[src/rtl/ordenator_pkg.sv]
// Shared definitions for the ordenator sorter and its serial output streamer.
package ordenator_pkg;

  // Frame geometry shared by the sorter and the streamer.
  localparam int DEFAULT_DATA_WIDTH = 8;
  localparam int DEFAULT_DATA_SIZE  = 9;

  // Streamer control states.
  typedef enum logic {
    IDLE = 1'b0,
    SEND = 1'b1
  } stream_state_e;

endpackage

[src/rtl/ordered_streamer.sv]
// Captures a sorted parallel frame and streams it element by element on a
// valid/ready interface, flagging any descending step seen while streaming.
//
// Handshake: a beat transfers on a rising edge where valid_o && ready_i.
// Once valid_o is high, data_o/idx_o/last_o hold until that transfer and
// valid_o never falls without one; ready_i may change on any cycle.
module ordered_streamer
  import ordenator_pkg::*;
#(
  parameter int DATA_WIDTH = DEFAULT_DATA_WIDTH,
  parameter int DATA_SIZE  = DEFAULT_DATA_SIZE,
  localparam int IDX_W     = $clog2(DATA_SIZE)
) (
  input  logic                                 clk_i,
  input  logic                                 rstn_i,
  input  logic [DATA_SIZE-1:0][DATA_WIDTH-1:0] numbers_i,
  input  logic                                 load_i,
  output logic                                 busy_o,
  output logic [DATA_WIDTH-1:0]                data_o,
  output logic [IDX_W-1:0]                     idx_o,
  output logic                                 valid_o,
  input  logic                                 ready_i,
  output logic                                 last_o,
  output logic                                 done_o,
  output logic                                 order_err_o
);

  localparam logic [IDX_W-1:0] LAST_IDX = IDX_W'(DATA_SIZE - 1);

  stream_state_e                        state_q;
  stream_state_e                        state_d;
  logic [DATA_SIZE-1:0][DATA_WIDTH-1:0] buf_q;
  logic [IDX_W-1:0]                     idx_q;
  logic [DATA_WIDTH-1:0]                prev_q;
  logic                                 err_q;
  logic                                 done_q;

  logic                                 capture;
  logic                                 accept;
  logic                                 at_last;
  logic [DATA_WIDTH-1:0]                cur_data;

  // Loads are honoured only in IDLE; a load during SEND is dropped.
  assign capture  = (state_q == IDLE) && load_i;
  assign accept   = (state_q == SEND) && ready_i;
  assign at_last  = (idx_q == LAST_IDX);
  assign cur_data = buf_q[idx_q];

  // State register.
  always_ff @(posedge clk_i or negedge rstn_i) begin
    if (!rstn_i) state_q <= IDLE;
    else         state_q <= state_d;
  end

  // Next-state logic: leave IDLE on a capture, return after the last beat.
  always_comb begin
    state_d = state_q;
    case (state_q)
      IDLE:    if (load_i) state_d = SEND;
      SEND:    if (ready_i && at_last) state_d = IDLE;
      default: state_d = IDLE;
    endcase
  end

  // Output decode; beat fields read as zero outside SEND.
  always_comb begin
    valid_o     = 1'b0;
    busy_o      = 1'b0;
    data_o      = '0;
    idx_o       = '0;
    last_o      = 1'b0;
    done_o      = done_q;
    order_err_o = err_q;
    if (state_q == SEND) begin
      valid_o = 1'b1;
      busy_o  = 1'b1;
      data_o  = cur_data;
      idx_o   = idx_q;
      last_o  = at_last;
    end
  end

  // Frame buffer: written only on a capture, so a frame in flight is safe.
  always_ff @(posedge clk_i or negedge rstn_i) begin
    if (!rstn_i)      buf_q <= '0;
    else if (capture) buf_q <= numbers_i;
  end

  // Beat index: restarts on capture, advances on each accepted beat and
  // wraps to zero after the final one so it never passes DATA_SIZE-1.
  always_ff @(posedge clk_i or negedge rstn_i) begin
    if (!rstn_i)      idx_q <= '0;
    else if (capture) idx_q <= '0;
    else if (accept)  idx_q <= at_last ? '0 : idx_q + 1'b1;
  end

  // Order checker: compares each accepted beat after the first against the
  // previously accepted one; the flag sticks until the next capture.
  always_ff @(posedge clk_i or negedge rstn_i) begin
    if (!rstn_i) begin
      prev_q <= '0;
      err_q  <= 1'b0;
    end else if (capture) begin
      prev_q <= '0;
      err_q  <= 1'b0;
    end else if (accept) begin
      prev_q <= cur_data;
      if ((idx_q != '0) && (cur_data < prev_q)) err_q <= 1'b1;
    end
  end

  // Completion pulse in the cycle after the final beat is accepted.
  always_ff @(posedge clk_i or negedge rstn_i) begin
    if (!rstn_i) done_q <= 1'b0;
    else         done_q <= accept && at_last;
  end

endmodule

[config.mk]
export PLATFORM = ihp-sg13g2
export DESIGN_NAME = ordered_streamer
export DESIGN_NICKNAME = d
export VERILOG_FILES = /design/src/rtl/ordenator_pkg.sv /design/src/rtl/ordered_streamer.sv
export SDC_FILE = /design/constraint.sdc
export NUM_CORES = 1
export LEC_CHECK = 0
export CORE_ASPECT_RATIO = 0.5
export CORE_MARGIN = 20
export CORE_UTILIZATION = 35
export CTS_CLUSTER_DIAMETER = 100
export CTS_CLUSTER_SIZE = 4
export DETAILED_ROUTE_END_ITERATION = 6
export DONT_BUFFER_PORTS = 1
export PLACE_DENSITY_LB_ADDON = 0.05
export SLEW_MARGIN = 20
export SYNTH_ARGS = -nofsm -noshare
export SYNTH_HDL_FRONTEND = slang
export SYNTH_SLANG_ARGS = --single-unit
export TNS_END_PERCENT = 50
[constraint.sdc]
create_clock -name clk_i -period 3.4 [get_ports clk_i]
set_input_delay 0.68 -clock clk_i [delete_from_list [all_inputs] [get_ports clk_i]]
set_output_delay 0.68 -clock clk_i [all_outputs]
set_load 0.01 [all_outputs]
==> results of run 1 <==
==> flip-flops by register name, indices dropped and copies added (netlist names) <==
register     flops
buf_q           72
prev_q           8
idx_q            4
done_o           1
order_err_o      1
state_q          1
==> cell families (layout without fill, tap and decap cells) <==
logic type	count (synthesis)	in the layout	share of synthesized area
simple gates	97	97	0.1150
compound gates	28	28	0.03783
buf+inv	38	69	0.04658
mux	98	98	0.2461
xor+xnor	1	1	0.001882
flops	87	87	0.5526
==> power by group <==
part | total (mW) | internal, mW | switching, mW
sequential | 2.25 | 2.04 | 0.212
clock | 1.04 | 0.711 | 0.330
combinational | 1.17 | 0.619 | 0.551
total | 4.47 | 3.37 | 1.09
==> final timing paths <==
check | end | from | slack (ns) | cells past startpoint
setup reg to reg | order_err_o | idx_q[1] | 1.51 | 9
hold / removal | prev_q[6] | prev_q[6] | 0.30 | 2
max in group asynchronous | idx_q[0] | rstn_i | 2.79 | 0
hold reg to reg | prev_q[6] | prev_q[6] | 0.30 | 2
setup / recovery | data_o[4] | idx_q[1] | 0.95 | 6
min in group asynchronous | prev_q[4] | rstn_i | 0.50 | 0
==> cells in the final DEF, fill, tap and decap left out, types with 2 or more instances in the layout <==
cell | Yosys | final
buf_16 | 2 | 16
or2_1 | 4 | 4
and4_1 | 2 | 2
mux4_1 | 6 | 6
buf_2 | 5 | 2
nor2b_1 | 9 | 9
nand2b_1 | 4 | 4
a21o_1 | 3 | 3
nor2_1 | 14 | 14
o21ai_1 | 10 | 10
nor3_1 | 9 | 9
and2_1 | 16 | 16
buf_1 | 15 | 27
inv_1 | 14 | 23
nand2_1 | 15 | 15
a21oi_1 | 4 | 4
dfrbpq_1 | 87 | 87
a221oi_1 | 2 | 2
a22oi_1 | 9 | 9
nand3_1 | 11 | 11
nand4_1 | 6 | 6
nand3b_1 | 2 | 2
mux2_1 | 92 | 92
==> final cells by class <==
cell class,count,area [µm²]
flip-flops and latches,87,4262
inverters,14,76.20
clock inverters,9,48.99
fillers,1283,12970
multi-input cells,224,3092
repair buffers,29,214.1
clock buffers,17,749.3
==> per-layer routing <==
metal	vias up	global-route usage
Metal1	1373	-
Metal2	1242	0.1304
Metal3	2	0.1167
Metal4	0	0
Metal5	-	0
==> worst max-delay path: stages (launching register included) <==
cell and delay, ns:
dfrbpq_1 0.27, buf_1 0.26, buf_1 0.22, mux2_1 0.20
nand3_1 0.05, nand4_1 0.29, and2_1 0.19
==> summary.md, run 1 <==
| Metric | Value |
|---|---|
| Num CTS Buffers | `17` |
| Post-cts resize count | `0` |
| Pleak | `864.5 nW` |
| WL Metal4 | `2 µm` |
| Max-fanout violation count | `1` |
| Fin cells | `380` |
| Cell variety after synth | `31` |
| Yosys top cell by area | `dfrbpq_1` |
| Worst Setup End Kind | `primary output` |
| CTS tree | `done` |
| Outcome | `complete, but fails checks` |
| N_diodes | `0` |
| Min Tclk post-route | `2.450 ns` |
| Place WS | `1.227 ns` |
| PD cells | `529.0 nW/µm²` |
| Most frequent cell after synthesis | `mux2_1` |
| Port bufs | `0` |
| Sequential fraction of the synthesis area | `0.5526` |
| Wire per inst | `42.52 µm` |
| Synthesis-stage register bit count | `87` |
| Synth Net Count | `425` |
| Row count | `27` |
| RSZ-0062 raised after global routing | `no` |
| Vias in the first global route | `3030` |
| Core Region | `21410 µm²` |
| TNS Setup | `0 ns` |
| Achievable Freq | `0.4082 GHz` |
| Final setup violation count | `0` |
| Drt drc | `0` |
| Failing checks | `fanout limit` |
| Finished Core Util | `0.3944` |
| Drt first pass iters | `4` |
| Metal2 wire length | `7.733 mm` |
| Top-area cell type share of the netlist area | `0.5526` |
| Total chip power | `4.466 mW` |
| Chip width | `249.9 µm` |
| CTS root buf | `buf_8` |
| Max cap viols | `0` |
| Clk Latency, worst-skew pair | `0.30 ns` |
| Via count | `2617` |
| Tap Count | `0` |
| Starting Density | `0.3603` |
| CP Data Required Time | `2.72 ns` |
| Final #Nets | `449` |
| Post-CTS Setup Inserts | `0` |
| WS Path Type | `register to primary output` |
| Die Ht | `145.0 µm` |
| Mapped cell area | `7713 µm²` |
| Largest net degree at the start of global routing | `88` |
| WL Metal3 | `8.422 mm` |
| Setup WS post-layout | `0.9505 ns` |
| DRT antenna net count | `0` |
| Worst hold slack | `0.2975 ns` |
| First-pass GRT wire length | `24.03 mm` |
| Post-DP Area | `7644 µm²` |
| Hold WC Path Type | `register to register` |
| Critical path arrival | `1.77 ns` |
| Pin slew with the least headroom to its limit | `0.4279 ns` |
| YS warnings | `1` |
| Die area | `36230 µm²` |
| Vias per cell | `6.887` |
| Commonest cells post-synth | `mux2_1, dfrbpq_1, and2_1, buf_1, nand2_1` |
| Worst Clk Skew | `0.007543 ns` |
| GRT Total Usage | `0.06159` |
| Share of cells above drive strength 1 | `0.05526` |
| Top cells by area, synth | `dfrbpq_1, mux2_1, mux4_1` |
| Max Buffers Root-to-Sink | `2` |
| Initial antenna violation count | `0` |
| Mean Syn Cell Area | `22.10 µm²` |
| GPL Wtd Cong | `0.5149` |
| Initial DRC Count | `80` |
| CP max FO | `8` |
| Total Wirelength | `16.16 mm` |
| # hold bufs at CTS | `0` |
| Final period util | `0.7205` |
| Clock sinks | `87` |
| Clock Pin Slew Worst Setup and Hold Paths | `0.03 ns` |
| Top FF cell, synth | `dfrbpq_1` |
| Setup crit start kind | `register` |
| Max layer used | `Metal4` |
| Synthesis-to-finish area growth | `9.457%` |
| Cell total after placement | `354` |
| GR Overflow Total | `0` |
| I/O pins | `93` |
| H-tree depth | `4` |
| Post-synthesis cell count | `349` |
| Maximum vdd drop | `5.153 mV` |
| Final Slew Violations | `0` |
| Hold Fails Final Rpt | `0` |
| Worst slew margin | `0.8293` |
| Dpl hpwl | `12.69 mm` |
| Post-route cell area | `8442 µm²` |
No activity file was read; power rests on OpenSTA's default activity.
==> run 2: changes to the inputs <==
--- a/config.mk
+++ b/config.mk
@@ -5,6 +5,7 @@
 export SDC_FILE = /design/constraint.sdc
 export NUM_CORES = 1
 export LEC_CHECK = 0
+export ABC_AREA = 1
 export CORE_ASPECT_RATIO = 0.5
 export CORE_MARGIN = 20
 export CORE_UTILIZATION = 35
==> constraint.sdc (replaced) <==
create_clock -name clk_i -period 2 [get_ports clk_i]
set_input_delay 0.4 -clock clk_i [delete_from_list [all_inputs] [get_ports clk_i]]
set_output_delay 0.4 -clock clk_i [all_outputs]
set_load 0.01 [all_outputs]
==> summary.md, run 2 <==
| Metric | Value |
|---|---|
| Outcome | `complete, but fails checks` |
| Failing checks | `fanout limit` |
| Max cap viols | `0` |
| Post-synthesis cell count | `429` |
| TNS Setup | `0 ns` |
| I/O pins | `93` |
| Core Region | `21560 µm²` |
| Vias per cell | `6.228` |
| Clock sinks | `87` |
| Top cells by area, synth | `dfrbpq_1, mux2_1, nand2_1` |
| Final Slew Violations | `0` |
| Total Wirelength | `16.70 mm` |
| Via count | `3002` |
| PD cells | `870.9 nW/µm²` |
| Clock Pin Slew Worst Setup and Hold Paths | `0.03 ns` |
| Dpl hpwl | `12.99 mm` |
| N_diodes | `0` |
| RSZ-0062 raised after global routing | `no` |
| Drt first pass iters | `4` |
| Hold WC Path Type | `input port to asynchronous set/reset pin` |
| Largest net degree at the start of global routing | `88` |
| Critical path arrival | `1.47 ns` |
| Initial DRC Count | `118` |
| Tap Count | `0` |
| Achievable Freq | `0.5338 GHz` |
| DRT antenna net count | `0` |
| Row count | `27` |
| CP Data Required Time | `1.60 ns` |
| Cell variety after synth | `29` |
| Synth Net Count | `505` |
| Synthesis-to-finish area growth | `11.23%` |
| Most frequent cells in the layout | `dfrbpq_1, nand2_1, mux2_1` |
| YS warnings | `1` |
| Clk Latency, worst-skew pair | `0.30 ns` |
| Chip width | `251.6 µm` |
| Worst Clk Skew | `0.005472 ns` |
| GR Overflow Total | `0` |
| Final #Nets | `551` |
| Starting Density | `0.3635` |
| Mapped cell area | `7835 µm²` |
| Mean Syn Cell Area | `18.26 µm²` |
| Top FF cell, synth | `dfrbpq_1` |
| Finished Core Util | `0.4043` |
| Initial antenna violation count | `0` |
| Die area | `36680 µm²` |
| Top-area cell type share of the netlist area | `0.5440` |
| Worst slew margin | `0.8551` |
| Drt drc | `0` |
| Yosys top cell by area | `dfrbpq_1` |
| Synthesis-stage register bit count | `87` |
| Num CTS Buffers | `17` |
| Most frequent cell after synthesis | `dfrbpq_1` |
| Final setup violation count | `0` |
| Wire per inst | `34.64 µm` |
| Largest registers | `buf_q: 72 flops, prev_q: 8 flops, idx_q: 4 flops` |
| Most flop-heavy register | `buf_q` |
| Port bufs | `0` |
| Commonest non-fill, non-tap cell in the layout | `dfrbpq_1` |
| Die Ht | `145.8 µm` |
| CTS root buf | `buf_8` |
| CP max FO | `8` |
| Hold Fails Final Rpt | `0` |
| Max-fanout violation count | `1` |
| Sequential fraction of the synthesis area | `0.5440` |
| Pleak | `853.2 nW` |
| WS Path Type | `register to primary output` |
| Max Buffers Root-to-Sink | `2` |
| Pin slew with the least headroom to its limit | `0.3632 ns` |
| Commonest cells post-synth | `dfrbpq_1, nand2_1, mux2_1, o21ai_1, inv_1` |
| Worst Setup End Kind | `primary output` |
| Vias in the first global route | `3272` |
| Largest register FFs | `72` |
| CTS tree | `done` |
| GPL Wtd Cong | `0.4951` |
| Setup crit start kind | `register` |
| Total chip power | `7.589 mW` |
| First-pass GRT wire length | `24.85 mm` |
| Min Tclk post-route | `1.873 ns` |
| Share of cells above drive strength 1 | `0.1245` |
| Final period util | `0.9367` |
| H-tree depth | `4` |
| GRT Total Usage | `0.06248` |
| Maximum vdd drop | `4.075 mV` |
## run 2: final timing paths
kind	start	slack [ns]	cells after the start	end
setup / recovery	idx_q[1]	0.13	9	data_o[1]
hold / removal	rstn_i	0.21	0	prev_q[2]
setup reg to reg	idx_q[1]	0.41	15	order_err_o
hold reg to reg	prev_q[7]	0.30	2	prev_q[7]
max in group asynchronous	rstn_i	1.71	0	buf_q[59]
min in group clk_i	numbers_i[68]	0.21	2	buf_q[68]
## run 2: stage by stage
step	worst slack (ns)	hold WS, ns	instance area, µm²	cells
final	0.1267	0.2050	8715	482
after floorplan	0.6338	0.2774	7835	429
after detailed placement	0.2904	0.2931	7853	450
after CTS	0.01011	0.1877	8671	478
after global placement	0.3018	0.2936	7853	450
after global routing	0.002592	0.1823	8715	482
## run 2: repair_timing
action	4_1_cts	5_1_grt
hold buffers	0	0
setup buffers	2	4
setup endpoints to repair	5	7
pin swaps	2	3
gates resized for setup	2	6
## run 2: critical path: stages, from the launching register on
cell and delay (ns):
dfrbpq_2 0.25, inv_16 0.04, nand2_2 0.08, nor3_2 0.31, buf_1 0.16, nand2_2 0.05, nand2_1 0.05, nor2b_2 0.06
nor2_1 0.07, buf_2 0.10
## run 2: kinds of logic (layout without fill, tap and decap cells)
kind of cell / after synthesis / in the layout / synth area share
simple gates: 153 / 153 / 0.1619
flops: 87 / 87 / 0.5440
mux: 57 / 57 / 0.1320
buf+inv: 62 / 115 / 0.07596
compound gates: 70 / 70 / 0.08614
## run 2: cell type report
| class | instances | area, µm² |
|---|---|---|
| fillers | 1319 | 12840 |
| clock inverters | 9 | 48.99 |
| inverters | 37 | 244.9 |
| repair buffers | 52 | 424.6 |
| multi-input cells | 280 | 2981 |
| flip-flops and latches | 87 | 4266 |
| clock buffers | 17 | 749.3 |
## run 2: per-layer routing
layer   share of wire  track usage  vias to the layer above  routed length [µm]
Metal4          0.015    0.0009489                        0                 258
Metal2           0.51       0.1446                     1366                8554
Metal5              0            0                        -                   0
Metal1              -            -                     1595                   -
Metal3           0.47       0.1078                       41                7883
## run 2: report_power, final
group,total [mW],switching (mW),internal (mW)
sequential,3.74,0.322,3.42
combinational,2.08,1.14,0.938
clock,1.77,0.557,1.21
==> run 3: changes to the inputs <==
==> constraint.sdc (replaced) <==
create_clock -name clk_i -period 2.1 [get_ports clk_i]
set_input_delay 0.525 -clock clk_i [delete_from_list [all_inputs] [get_ports clk_i]]
set_output_delay 0.525 -clock clk_i [all_outputs]
set_load 0.01 [all_outputs]
==> summary.md, run 3 (synthesis gave the netlist of run 2 again) <==
| Metric | Value |
|---|---|
| TNS Setup | `0 ns` |
| Clock Pin Slew Worst Setup and Hold Paths | `0.03 ns` |
| Clock sinks | `87` |
| Buffers & Inverters on Critical Path | `3` |
| Final #Nets | `558` |
| Die area | `36680 µm²` |
| Core Region | `21560 µm²` |
| RSZ-0062 raised after global routing | `no` |
| Final Slew Violations | `0` |
| Top cell by count, worst path | `o21ai_1` |
| Initial antenna violation count | `0` |
| Failing checks | `fanout limit` |
| First-pass GRT wire length | `24.98 mm` |
| Fin cells | `489` |
| # hold bufs at CTS | `0` |
| Crit path cell chain | `inv_16, buf_2, a21oi_1, o21ai_1, o21ai_1, a221oi_1, nor2_1, buf_4` |
| Commonest non-fill, non-tap cell in the layout | `dfrbpq_1` |
| Place WS | `0.2979 ns` |
| Max-fanout violation count | `1` |
| Total Wirelength | `16.82 mm` |
| Final setup violation count | `0` |
| Initial DRC Count | `106` |
| Slowest stage delay, CP | `0.36 ns` |
| Max cap viols | `0` |
| Worst Clk Skew | `0.002991 ns` |
| DRT antenna net count | `0` |
| GR Overflow Total | `0` |
| Tap Count | `0` |
| Via count | `3027` |
| Synthesis-to-finish area growth | `12.78%` |
| Vias per cell | `6.190` |
| Die Ht | `145.8 µm` |
| PD cells | `821.8 nW/µm²` |
| Setup WS post-layout | `0.1517 ns` |
| GPL Wtd Cong | `0.4957` |
| CP max FO | `7` |
| Drt drc | `0` |
| I/O pins | `93` |
| GR Util Metal3 | `0.1142` |
| Hold Fails Final Rpt | `0` |
| Outcome | `complete, but fails checks` |
| Most flop-heavy register | `buf_q` |
| Cell total after placement | `451` |
| Worst slew margin | `0.8091` |
| GR Layer Usage Metal4 | `0` |
| Share of cells above drive strength 1 | `0.1350` |
| Maximum vdd drop | `6.489 mV` |
| Pleak | `850.8 nW` |
| Starting Density | `0.3635` |
| Dpl hpwl | `13.37 mm` |
| CTS tree | `done` |
| Setup crit start kind | `register` |
| Clk Latency, worst-skew pair | `0.29 ns` |
| Hold WC Path Type | `register to register` |
| Pin slew with the least headroom to its limit | `0.4786 ns` |
| Final period util | `0.9278` |
| Row count | `27` |
| N_diodes | `0` |
| Most frequent cells in the layout | `dfrbpq_1, nand2_1, mux2_1` |
| Worst Setup End Kind | `primary output` |
| Port bufs | `0` |
| Drt first pass iters | `4` |
| Wire per inst | `34.39 µm` |
| WS Path Type | `register to primary output` |
| CP Data Required Time | `1.57 ns` |
| Critical Path Slowest Stage Cell | `a221oi_1` |
| Largest net degree at the start of global routing | `88` |
| Critical path arrival | `1.42 ns` |
| Metal2 Resource Use GR | `0.1377` |
| Chip width | `251.6 µm` |
| Critical path's top delay family | `compound AO/OA/AOI/OAI gates` |
| Achievable Freq | `0.5133 GHz` |
| Layer with the highest usage | `Metal2` |
| Min Tclk post-route | `1.948 ns` |
| CTS root buf | `buf_8` |
| Largest register FFs | `72` |
| Max Buffers Root-to-Sink | `2` |
| Largest registers | `buf_q: 72 flops, prev_q: 8 flops, idx_q: 4 flops` |
| GRT Total Usage | `0.06251` |
| H-tree depth | `4` |
| Vias in the first global route | `3334` |
| Num CTS Buffers | `17` |
run 3: cell count changes in the layout (fill, tap and decap cells not counted), sizes merged:
cell,before,now
buf,69,76
run 3: where the power goes:
| group | switching, mW | internal, mW |
|---|---|---|
| Sequential | 0.325 | 3.26 |
| Combinational | 1.07 | 0.923 |
| Clock | 0.531 | 1.15 |
| Total | 1.93 | 5.33 |
run 3: cell type report:
type                       instances  area [µm²]
inverter                          37       244.9
timing repair buffer              59       546.1
multi-input combinational        280        2981
clock inverter                     9       48.99
fill                            1310       12720
clock buffer                      17       749.3
sequential                        87        4266
run 3: worst paths after layout:
path,from,endpoint,slack (ns),cells past startpoint
hold reg to reg,buf_q[21],buf_q[21],0.30,2
setup / recovery,idx_q[1],data_o[7],0.15,8
max in group asynchronous,rstn_i,buf_q[11],1.69,0
setup reg to reg,idx_q[0],order_err_o,0.53,19
hold / removal,buf_q[21],buf_q[21],0.30,2
min in group asynchronous,rstn_i,prev_q[2],0.35,0
run 3: metrics by stage:
step                      total power, mW  instance area, µm²    util  hold WS [ns]
final                               7.262                8836  0.4099        0.3030
after global placement              5.523                7905  0.3668        0.2915
after CTS                           7.240                8705  0.4039        0.3085
after global routing                7.665                8836  0.4099        0.3180
after detailed placement            5.534                7905  0.3668        0.2988
after floorplan                     4.989                7835       -        0.2774
run 3: tightest hold or removal path: stages (launching register included):
cell	delay, ns
dfrbpq_1	0.16
inv_1	0.04
o21ai_1	0.06
run 3: metal layers:
layer,vias to the layer above,routed length (µm)
Metal4,0,113
Metal3,23,8278
Metal1,1614,-
Metal5,-,0
Metal2,1390,8425
run 3: timing repair:
action                     in CTS  in global routing
setup buffers                   0                 12
gates resized for setup         1                  5
setup endpoints to repair       2                  8
pin swaps                       1                  5
